<file path="src/rtl/id_stage_pipe.sv">
// id_stage_pipe: RISC-V decode stage with register file, WB bypass, immediate generation,
// load-use stall, flush and a valid/ready output register that refreshes held operands.
module id_stage_pipe #(
    parameter int XLEN   = 64,
    parameter int NREG   = 32,
    parameter int BYPASS = 1
) (
    input  logic            clk,
    input  logic            rst,
    input  logic            in_valid,
    output logic            in_ready,
    input  logic [31:0]     inst,
    input  logic [XLEN-1:0] pc,
    input  logic            flush,
    input  logic            ex_is_load,
    input  logic [4:0]      ex_rd,
    input  logic            wb_en,
    input  logic [4:0]      wb_rd,
    input  logic [XLEN-1:0] wb_data,
    output logic            out_valid,
    input  logic            out_ready,
    output logic [6:0]      out_opcode,
    output logic [4:0]      out_rd,
    output logic [2:0]      out_func3,
    output logic [6:0]      out_func7,
    output logic [XLEN-1:0] out_data1,
    output logic [XLEN-1:0] out_data2,
    output logic [XLEN-1:0] out_imm_ext,
    output logic [XLEN-1:0] out_pc,
    output logic            out_illegal
);
    localparam int AW = $clog2(NREG);
    localparam logic [6:0] OP_R     = 7'b0110011;
    localparam logic [6:0] OP_I     = 7'b0010011;
    localparam logic [6:0] OP_LOAD  = 7'b0000011;
    localparam logic [6:0] OP_JALR  = 7'b1100111;
    localparam logic [6:0] OP_S     = 7'b0100011;
    localparam logic [6:0] OP_B     = 7'b1100011;
    localparam logic [6:0] OP_LUI   = 7'b0110111;
    localparam logic [6:0] OP_AUIPC = 7'b0010111;
    localparam logic [6:0] OP_JAL   = 7'b1101111;

    logic [XLEN-1:0] rf [NREG];
    logic [6:0]      opcode;
    logic [4:0]      rs1, rs2, rd, cap_rs1, cap_rs2;
    logic            is_i, is_u, known, bad_idx, uses_rs1, uses_rs2;
    logic            hazard, accept, wr_en, illegal;
    logic [XLEN-1:0] val1, val2, imm;
    logic [31:0]     imm32;

    assign opcode = inst[6:0];
    assign rd     = inst[11:7];
    assign rs1    = inst[19:15];
    assign rs2    = inst[24:20];

    always_comb begin
        is_i     = opcode == OP_I || opcode == OP_LOAD || opcode == OP_JALR;
        is_u     = opcode == OP_LUI || opcode == OP_AUIPC;
        known    = is_i || is_u || opcode == OP_S || opcode == OP_B || opcode == OP_JAL || opcode == OP_R;
        bad_idx  = int'(rd) >= NREG || int'(rs1) >= NREG || int'(rs2) >= NREG;
        illegal  = !known || bad_idx;
        uses_rs1 = !(is_u || opcode == OP_JAL);
        uses_rs2 = opcode == OP_R || opcode == OP_S || opcode == OP_B;
        hazard   = in_valid && ex_is_load && ex_rd != 5'd0 &&
                   ((uses_rs1 && ex_rd == rs1) || (uses_rs2 && ex_rd == rs2));
        in_ready = !hazard && (!out_valid || out_ready) && !flush;
        accept   = in_valid && in_ready;
        wr_en    = wb_en && wb_rd != 5'd0 && int'(wb_rd) < NREG;
    end

    // Reads of x0 are forced to zero; WB forwarding only when BYPASS is enabled.
    always_comb begin
        val1 = rs1 == 5'd0 ? '0 :
               (BYPASS != 0 && wb_en && wb_rd == rs1) ? wb_data : rf[rs1[AW-1:0]];
        val2 = rs2 == 5'd0 ? '0 :
               (BYPASS != 0 && wb_en && wb_rd == rs2) ? wb_data : rf[rs2[AW-1:0]];
    end

    // Every RV immediate fits in 32 signed bits; widen to XLEN with a signed cast.
    always_comb begin
        imm32 = is_i             ? {{20{inst[31]}}, inst[31:20]} :
                opcode == OP_S   ? {{20{inst[31]}}, inst[31:25], inst[11:7]} :
                opcode == OP_B   ? {{20{inst[31]}}, inst[7], inst[30:25], inst[11:8], 1'b0} :
                is_u             ? {inst[31:12], 12'b0} :
                opcode == OP_JAL ? {{12{inst[31]}}, inst[19:12], inst[20], inst[30:21], 1'b0} :
                                   32'd0;
        imm   = XLEN'($signed(imm32));
    end

    always_ff @(posedge clk) begin
        if (rst) begin
            for (int i = 0; i < NREG; i++) rf[i] <= '0;
            out_valid   <= 1'b0;
            out_opcode  <= '0;
            out_rd      <= '0;
            out_func3   <= '0;
            out_func7   <= '0;
            out_data1   <= '0;
            out_data2   <= '0;
            out_imm_ext <= '0;
            out_pc      <= '0;
            out_illegal <= 1'b0;
            cap_rs1     <= '0;
            cap_rs2     <= '0;
        end else begin
            if (wr_en) rf[wb_rd[AW-1:0]] <= wb_data;
            if (flush) begin
                out_valid <= 1'b0;
            end else if (accept) begin
                out_valid   <= 1'b1;
                out_opcode  <= opcode;
                out_rd      <= rd;
                out_func3   <= inst[14:12];
                out_func7   <= inst[31:25];
                out_data1   <= val1;
                out_data2   <= val2;
                out_imm_ext <= imm;
                out_pc      <= pc;
                out_illegal <= illegal;
                cap_rs1     <= rs1;
                cap_rs2     <= rs2;
            end else if (out_ready) begin
                out_valid <= 1'b0;
            end else begin
                // Held bundle: keep operands current with write-back.
                if (wb_en && cap_rs1 != 5'd0 && wb_rd == cap_rs1) out_data1 <= wb_data;
                if (wb_en && cap_rs2 != 5'd0 && wb_rd == cap_rs2) out_data2 <= wb_data;
            end
        end
    end
endmodule

</file>
<file path="config.mk">
export PLATFORM = ihp-sg13g2
export DESIGN_NAME = id_stage_pipe
export DESIGN_NICKNAME = d
export VERILOG_FILES = /design/src/rtl/id_stage_pipe.sv
export SDC_FILE = /design/constraint.sdc
export NUM_CORES = 2
export LEC_CHECK = 0
export BUFFER_PORTS_ARGS = -buffer_cell sg13g2_buf_1
export CORE_ASPECT_RATIO = 2
export CORE_UTILIZATION = 65
export CTS_CLUSTER_SIZE = 6
export DETAILED_ROUTE_END_ITERATION = 10
export HOLD_SLACK_MARGIN = 0.08
export PLACE_DENSITY = 0.82
export SLEW_MARGIN = 40
export SYNTH_ARGS = -nofsm -noshare
export SYNTH_HDL_FRONTEND = slang
export SYNTH_SLANG_ARGS = --single-unit
</file>
<file path="constraint.sdc">
create_clock -name clk -period 2.4 [get_ports clk]
set_input_delay 0.12 -clock clk [delete_from_list [all_inputs] [get_ports clk]]
set_output_delay 0.12 -clock clk [all_outputs]
set_load 0.02 [all_outputs]
</file>
<file path="ihp-sg13g2_excerpts/config.mk">
# Some lines of ihp-sg13g2/config.mk
# A value set with ?= is a default, which the design's own settings replace.
export DONT_USE_CELLS += \
sg13g2_lgcp_1 \
sg13g2_sighold \
sg13g2_slgcp_1 \
sg13g2_dfrbp_2
export IO_PLACER_V ?= Metal2
export IO_PLACER_H ?= Metal3
export MIN_ROUTING_LAYER    ?= Metal2
export MAX_ROUTING_LAYER    ?= Metal5
</file>
<file path="ihp-sg13g2_excerpts/tech.lef">
# Some lines of ihp-sg13g2/lef/sg13g2_tech.lef
LAYER Metal1
  TYPE ROUTING ;
  DIRECTION HORIZONTAL ;
  PITCH 0.42 ;
  WIDTH 0.16 ;
END Metal1
LAYER Metal2
  TYPE ROUTING ;
  DIRECTION VERTICAL ;
  PITCH 0.48 ;
  WIDTH 0.20 ;
END Metal2
LAYER Metal3
  TYPE ROUTING ;
  DIRECTION HORIZONTAL ;
  PITCH 0.42 ;
  WIDTH 0.20 ;
END Metal3
LAYER Metal4
  TYPE ROUTING ;
  DIRECTION VERTICAL ;
  PITCH 0.48 ;
  WIDTH 0.20 ;
END Metal4
LAYER Metal5
  TYPE ROUTING ;
  DIRECTION HORIZONTAL ;
  PITCH 0.42 ;
  WIDTH 0.20 ;
END Metal5
# Some lines of ihp-sg13g2/lef/sg13g2_stdcell.lef
SITE CoreSite
  CLASS CORE ;
  SIZE 0.48 BY 3.78 ;
END CoreSite
</file>
<file path="ihp-sg13g2_excerpts/setRC.tcl">
# Some lines of ihp-sg13g2/setRC.tcl
# kohm/um and pF/um, for estimates until the routed wires are extracted.
set_layer_rc -layer Metal2 -resistance 2.53519E-03 -capacitance 1.69121E-04
set_layer_rc -layer Metal3 -resistance 1.54329E-03 -capacitance 1.82832E-04
set_layer_rc -layer Metal4 -resistance 6.31424E-04 -capacitance 1.66454E-04
set_layer_rc -layer Metal5 -resistance 6.84051E-04 -capacitance 8.57431E-05
set_wire_rc -signal -resistance 2.07259E-03 -capacitance 1.73072E-04
set_wire_rc -clock -resistance 2.48603E-03 -capacitance 1.44812E-04
</file>
<file path="ihp-sg13g2_excerpts/cells.lib">
/* Parts of the Liberty data used for synthesis and timing (excerpt, values as in the source). It
   holds, for a selection of cell families, the type with the most instances after synthesis. Some
   cells of the worst setup path after layout are included. Delay tables are given for some arcs of
   that path. Where several tables fit an arc's edges, the slowest sets its delay; tables that set
   no delay on this path are left out. Everything else is left out. */
/* ihp-sg13g2/lib/sg13g2_stdcell_typ_1p20V_25C.lib */
library (sg13g2_stdcell_typ_1p20V_25C) {
  delay_model : table_lookup;
  capacitive_load_unit (1,pf);
  leakage_power_unit : "1pW";
  time_unit : "1ns";
  voltage_unit : "1V";
  nom_temperature : 25;
  nom_voltage : 1.2;
  operating_conditions (sg13g2_stdcell_typ_1p20V_25C) {
    process : 1;
    temperature : 25;
    voltage : 1.2;
  }
  lu_table_template (TIMING_DELAY_7x7ds1) {
    variable_1 : input_net_transition;
    variable_2 : total_output_net_capacitance;
  }
  cell (sg13g2_a221oi_1) {
    area : 14.5152;
    pin (Y) {
      direction : "output";
      function : "!((A1*A2)+(B1*B2)+C1)";
      timing () {
        related_pin : "B2";
        timing_sense : negative_unate;
        timing_type : combinational;
        when : "(A1 * !A2 * B1 * !C1)";
        cell_fall (TIMING_DELAY_7x7ds1) {
          index_1 ("0.0186, 0.0966, 0.174, 0.3294, 0.6408, 1.263, 2.5074");
          index_2 ("0.001, 0.0234, 0.039, 0.0648, 0.108, 0.18, 0.3");
          values ( \
            "0.0498867, 0.144557, 0.208951, 0.315094, 0.492748, 0.787983, 1.27972", \
            "0.0800068, 0.18212, 0.247017, 0.353326, 0.530963, 0.826473, 1.31815", \
            "0.100425, 0.214726, 0.282057, 0.389489, 0.567224, 0.862767, 1.35506", \
            "0.129374, 0.268733, 0.343758, 0.457696, 0.638548, 0.934714, 1.42675", \
            "0.1694, 0.353987, 0.444873, 0.575019, 0.771857, 1.07811, 1.5724", \
            "0.220905, 0.479876, 0.597688, 0.762222, 0.994104, 1.3355, 1.85523", \
            "0.286116, 0.650508, 0.818112, 1.03769, 1.33628, 1.75066, 2.34459" \
          );
        }
      }
    }
    pin (A1) {
      direction : "input";
      capacitance : 0.00296655;
    }
    pin (A2) {
      direction : "input";
      capacitance : 0.00300247;
    }
    pin (B1) {
      direction : "input";
      capacitance : 0.00292453;
    }
    pin (B2) {
      direction : "input";
      capacitance : 0.00302059;
    }
    pin (C1) {
      direction : "input";
      capacitance : 0.0028559;
    }
  }
  cell (sg13g2_dfrbpq_1) {
    area : 48.9888;
    cell_leakage_power : 510.516;
    pin (Q) {
      direction : "output";
      function : "IQ";
    }
    pin (CLK) {
      direction : "input";
      capacitance : 0.00276968;
    }
    pin (D) {
      direction : "input";
      capacitance : 0.00141962;
    }
    pin (RESET_B) {
      direction : "input";
      capacitance : 0.00508666;
    }
    ff (IQ,IQN) {
      clear : "RESET_B'";
      clocked_on : "CLK";
      next_state : "D";
    }
  }
  cell (sg13g2_mux4_1) {
    area : 38.1024;
    cell_leakage_power : 464.975;
    pin (X) {
      direction : "output";
      function : "(A0*(!S0*!S1))+(A1*(S0*!S1))+(A2*(!S0*S1))+(A3*(S0*S1))";
    }
    pin (A0) {
      direction : "input";
      capacitance : 0.0027824;
    }
    pin (A1) {
      direction : "input";
      capacitance : 0.00275974;
    }
    pin (A2) {
      direction : "input";
      capacitance : 0.00278105;
    }
    pin (A3) {
      direction : "input";
      capacitance : 0.00284281;
    }
    pin (S0) {
      direction : "input";
      capacitance : 0.00824878;
    }
    pin (S1) {
      direction : "input";
      capacitance : 0.00501805;
    }
  }
  cell (sg13g2_nand2_1) {
    area : 7.2576;
    cell_leakage_power : 81.2456;
    pin (Y) {
      direction : "output";
      function : "!(A*B)";
    }
    pin (A) {
      direction : "input";
      capacitance : 0.00288593;
    }
    pin (B) {
      direction : "input";
      capacitance : 0.00297812;
    }
  }
  cell (sg13g2_o21ai_1) {
    area : 9.072;
    cell_leakage_power : 126.64;
    pin (Y) {
      direction : "output";
      function : "!((A1+A2)*B1)";
      timing () {
        related_pin : "A2";
        timing_sense : negative_unate;
        timing_type : combinational;
        cell_rise (TIMING_DELAY_7x7ds1) {
          index_1 ("0.0186, 0.0966, 0.174, 0.3294, 0.6408, 1.263, 2.5074");
          index_2 ("0.001, 0.0234, 0.039, 0.0648, 0.108, 0.18, 0.3");
          values ( \
            "0.0584838, 0.216364, 0.323736, 0.501108, 0.797254, 1.29094, 2.11355", \
            "0.0878974, 0.251992, 0.359716, 0.537206, 0.834034, 1.32767, 2.1505", \
            "0.108542, 0.286795, 0.394957, 0.572486, 0.869307, 1.3633, 2.186", \
            "0.138326, 0.351492, 0.466028, 0.646014, 0.942668, 1.43697, 2.25916", \
            "0.182284, 0.454787, 0.590403, 0.787454, 1.09313, 1.58775, 2.4096", \
            "0.246029, 0.602823, 0.773941, 1.01491, 1.36082, 1.8818, 2.7062", \
            "0.341258, 0.812032, 1.03885, 1.34698, 1.78162, 2.39048, 3.28783" \
          );
        }
      }
    }
    pin (A1) {
      direction : "input";
      capacitance : 0.00337155;
    }
    pin (A2) {
      direction : "input";
      capacitance : 0.0033406;
    }
    pin (B1) {
      direction : "input";
      capacitance : 0.00320963;
    }
  }
}
</file>
Cells and area after synthesis, for the excerpt's cell types
Cells by type: nand2_1 (number 4321, total area 31360.1 µm²); dfrbpq_1 (number 2242, total area 109832.9 µm²); o21ai_1 (number 2110, total area 19141.9 µm²); mux4_1 (number 1026, total area 39093.1 µm²); a221oi_1 (number 240, total area 3483.6 µm²); other types (31) (number 2895, total area 29759.1 µm²); all cells (number 12834, total area 232670.7 µm²).

Worst setup path after layout, arc by arc
With extracted wires. A load is pins plus wire; the timer also models wire resistance, so a delay can differ from the table's value at that load.

Path type: input -> register. Arrival at the input port: 0.1200 ns.

Arc by arc: dlygate4sd3_1 (pins A to X, edges rise to rise, input wire delay 0.0000 ns, slew at the input 0.0001 ns, fanout 1, load capacitance 0.0068 pF, cell delay 0.3556 ns); buf_1 (pins A to X, edges rise to rise, input wire delay 0.0001 ns, slew at the input 0.0478 ns, fanout 8, load capacitance 0.0449 pF, cell delay 0.1872 ns); and2_1 (pins A to X, edges rise to rise, input wire delay 0.0012 ns, slew at the input 0.1880 ns, fanout 1, load capacitance 0.0128 pF, cell delay 0.1594 ns); a22oi_1 (pins A2 to Y, edges rise to fall, input wire delay 0.0003 ns, slew at the input 0.0664 ns, fanout 3, load capacitance 0.0192 pF, cell delay 0.1473 ns); o21ai_1 (pins A2 to Y, edges fall to rise, input wire delay 0.0004 ns, slew at the input 0.1402 ns, fanout 1, load capacitance 0.0053 pF, cell delay 0.1325 ns); o21ai_1 (pins A1 to Y, edges rise to fall, input wire delay 0.0000 ns, slew at the input 0.1027 ns, fanout 3, load capacitance 0.0128 pF, cell delay 0.1292 ns); buf_1 (pins A to X, edges fall to fall, input wire delay 0.0002 ns, slew at the input 0.0962 ns, fanout 6, load capacitance 0.0624 pF, cell delay 0.2268 ns); buf_2 (pins A to X, edges fall to fall, input wire delay 0.0035 ns, slew at the input 0.1972 ns, fanout 7, load capacitance 0.0606 pF, cell delay 0.2064 ns); nor2b_1 (pins A to Y, edges fall to rise, input wire delay 0.0011 ns, slew at the input 0.1035 ns, fanout 2, load capacitance 0.0481 pF, cell delay 0.3489 ns); buf_8 (pins A to X, edges rise to rise, input wire delay 0.0010 ns, slew at the input 0.4039 ns, fanout 3, load capacitance 0.0270 pF, cell delay 0.1771 ns); buf_8 (pins A to X, edges rise to rise, input wire delay 0.0005 ns, slew at the input 0.0433 ns, fanout 8, load capacitance 0.0939 pF, cell delay 0.1002 ns); buf_1 (pins A to X, edges rise to rise, input wire delay 0.0087 ns, slew at the input 0.0618 ns, fanout 4, load capacitance 0.0200 pF, cell delay 0.1240 ns); a221oi_1 (pins B2 to Y, edges rise to fall, input wire delay 0.0002 ns, slew at the input 0.0893 ns, fanout 1, load capacitance 0.0045 pF, cell delay 0.0931 ns); nor3_1 (pins B to Y, edges fall to rise, input wire delay 0.0000 ns, slew at the input 0.1395 ns, fanout 1, load capacitance 0.0097 pF, cell delay 0.1859 ns).

Arrival time: 2.7110 ns. Required time: 2.6855 ns. Slack: -0.0255 ns.

==> out/qor.txt <==
Worst rel slew slack = 0.7677
Failing checks = setup timing
Wire length on Metal4 = 134800 um
Die height = 881.1 um
GRT Total Usage = 0.2178
Drt pass-1 iters = 5
CP Class = in -> reg
Final hold vios = 0
Reg2reg path depth = 7
Sequential share of the synthesized area = 0.4721
Largest net degree at the start of global routing = 9
Syn Area/Cell = 18.13 um2
Starting Density = 0.6535
Post-synth top cells = 4321 x nand2_1, 2242 x dfrbpq_1, 2110 x o21ai_1
Top sig layer = Metal5
Minimum hold slack = 0.2686 ns
CTS HTree Levels = 6
Setup_tns = -0.05803 ns
Syn. warnings = 1
Period utilisation layout = 1.011
Crit. End Element = register
WL Metal2 = 309500 um
RePlAce Congestion = 0.5598
Outcome = complete, but fails checks
Reg2Reg Launch Point = out_valid
Clock share of power = 0.412
Most frequent cell after synthesis = nand2_1
Setup Fix Bufs, Post-CTS = 0
Worst slack, placed = -0.06540 ns
DR vias/cell = 7.366
Drt total wl = 709000 um
Clock sink count = 2242
Cell taking the most area after synthesis = dfrbpq_1
CP Data Required Time = 2.69 ns
Worst skew pair latency = 0.46 ns
Peak supply drop = 0.01564 V
Fill count = 12500
Routed wl Metal3 = 262600 um
Clock slew seen by the registers of the worst setup and hold paths = 0.02 ns
Antenna violations before repair = 3
I/O pins = 458
Setup violators final = 3
Synth Register Bits = 2242
CTS buffer count = 447
First-pass GRT wire length = 1000000 um
Chip Width = 458.1 um
Core Region = 356100 um2
Worst EP arrival = 2.71 ns
Hpwl dp = 527600 um
Via count = 125500
HP Class = in -> reg
Max frequency = 412.3 MHz
Max-cap violations = 0
CP max FO = 8
Pins over their fanout limit = 0
Vias in the first global route = 112900
Top-area cell type share of the netlist area = 0.4721
Top_reg_cell synth = dfrbpq_1
Fin crit period = 2.426 ns
Hold path depth = 4
Area Growth Syn to Fin = 21.64%
WL/cell = 41.62 um
Leak pwr = 6746 nW
Library cells used by synthesis = 36
Pins Over Slew Limit = 0
Layout Utilization = 0.7949
Input/output buffers = 457
Hold path startpoint = pc[35]
Switch share = 0.1733
Clk_skew = 0.01485 ns
Starting DRT DRC Count = 15060
Core Rows = 223
Startpoint Class = primary input
Tap Count = 0
Net switching power = 0.01718 W
Worst Setup SP = inst[6]
Nets@finish = 17200
Cell Area, Synth = 232700 um2
Setup repair after global routing missed its margin = false
Antenna-violating nets left = 0
CTS max path bufs = 4
Top cells by area, synth = dfrbpq_1 47%, mux4_1 17%, nand2_1 13%
Setup WS post-layout = -0.02553 ns
CTS tree = done
Power consumption = 0.09912 W
PwrDens = 350.2 nW/um2
CTS Root Cell = buf_16
Combinational power share = 0.069
Worst-Margin Slew = 0.5824 ns
Post-synthesis cell count = 12830
DRC Markers = 0
Full die area = 403600 um2
Reg power frac = 0.519
Int Power = 0.08193 W
Grt ovf = 0
Fraction of layout instances using a drive strength above 1 = 0.06205
-- power groups by stage --
stage	clock network, W	registers, W	logic (W)
2_1_floorplan	0	0.0519	0.00435
3_3_place_gp	0	0.0518	0.00613
3_5_place_dp	0	0.0518	0.00623
4_1_cts	0.0402	0.0515	0.00652
5_1_grt	0.0417	0.0515	0.00711
6_report	0.0408	0.0515	0.00684
-- worst paths after layout --
check | to | slack, ns
setup reg to reg | out_data2[56] | 0.17
hold / removal | out_pc[35] | 0.27
hold reg to reg | out_data2[28] | 0.30
setup / recovery | out_data2[46] | -0.03
-- critical path, cell delays in order --
cell and delay [ns]:
dlygate4sd3_1 0.36, buf_1 0.19, and2_1 0.16, a22oi_1 0.15
o21ai_1 0.13, o21ai_1 0.13, buf_1 0.23, buf_2 0.21
nor2b_1 0.35, buf_8 0.18, buf_8 0.10, buf_1 0.12
a221oi_1 0.09, nor3_1 0.19
-- flip-flops by register name, indices dropped and copies added, names as in the netlist --
name	cells
out_func3	3
out_func7	7
out_illegal	1
out_rd	5
out_data1	64
out_pc	64
rf	1984
out_data2	64
cap_rs1	5
cap_rs2	5
out_valid	1
out_imm_ext	32
out_opcode	7
-- cells in the final DEF, fill, tap and decap left out, types with 21 or more instances in the layout --
master	Yosys	layout
a21oi_1	190	190
a221oi_1	240	240
a22oi_1	163	163
buf_1	766	2255
buf_16	5	459
buf_2	549	324
buf_4	193	113
buf_8	42	132
dfrbpq_1	2242	2242
dlygate4sd3_1	0	230
inv_1	172	172
mux2_1	335	335
mux4_1	1026	1026
nand2_1	4321	4321
nand2_2	22	22
nand2b_1	61	61
nand3_1	42	42
nor2_1	65	65
nor2b_1	69	69
nor3_1	88	88
o21ai_1	2110	2110
tiehi	1	2242
xor2_1	21	21
-- what timing repair did --
action,CTS,global route
setup endpoints to repair,0,0
gates resized for setup,0,0
hold buffers,229,1
endpoints found under the hold margin,1067,1
-- routing by layer --
layer   track usage  up-vias
Metal5   0.00003368        -
Metal4      0.08093      350
Metal3       0.2841    12590
Metal2       0.5354    58670
Metal1            -    53880
-- area by class of cell --
| class | instances | area [um2] | area share |
|---|---|---|---|
| antenna | 1 | 5.443 | 0.00001923 |
| clock inverter | 1 | 7.258 | 0.00002564 |
| clock buffer | 457 | 20730 | 0.07324 |
| multi-input combinational | 8863 | 107300 | 0.3792 |
| timing repair buffer | 3056 | 27910 | 0.09860 |
| inverter | 173 | 943.5 | 0.003334 |
| tie | 2242 | 16270 | 0.05749 |
| sequential | 2242 | 109800 | 0.3881 |
-- metrics by stage --
stage	cells	area (um2)
final	17040	283000
after global placement	16340	258500
after global routing	17040	283000
after CTS	17030	283000
after floorplan	15080	248900
after detailed placement	16350	258500
-- logic make-up after synthesis --
kind of cell / Yosys count / synth area share
buffers and inverters: 1728 / 0.06663
muxes: 1361 / 0.1941
xor gates and xnor gates: 29 / 0.001809
and+or+nand+nor: 4758 / 0.1524
AOI/OAI and AO/OA: 2715 / 0.1129
DFF: 2242 / 0.4721
other: 1 / 0.00003119
Power figures use the tool's default switching activity.
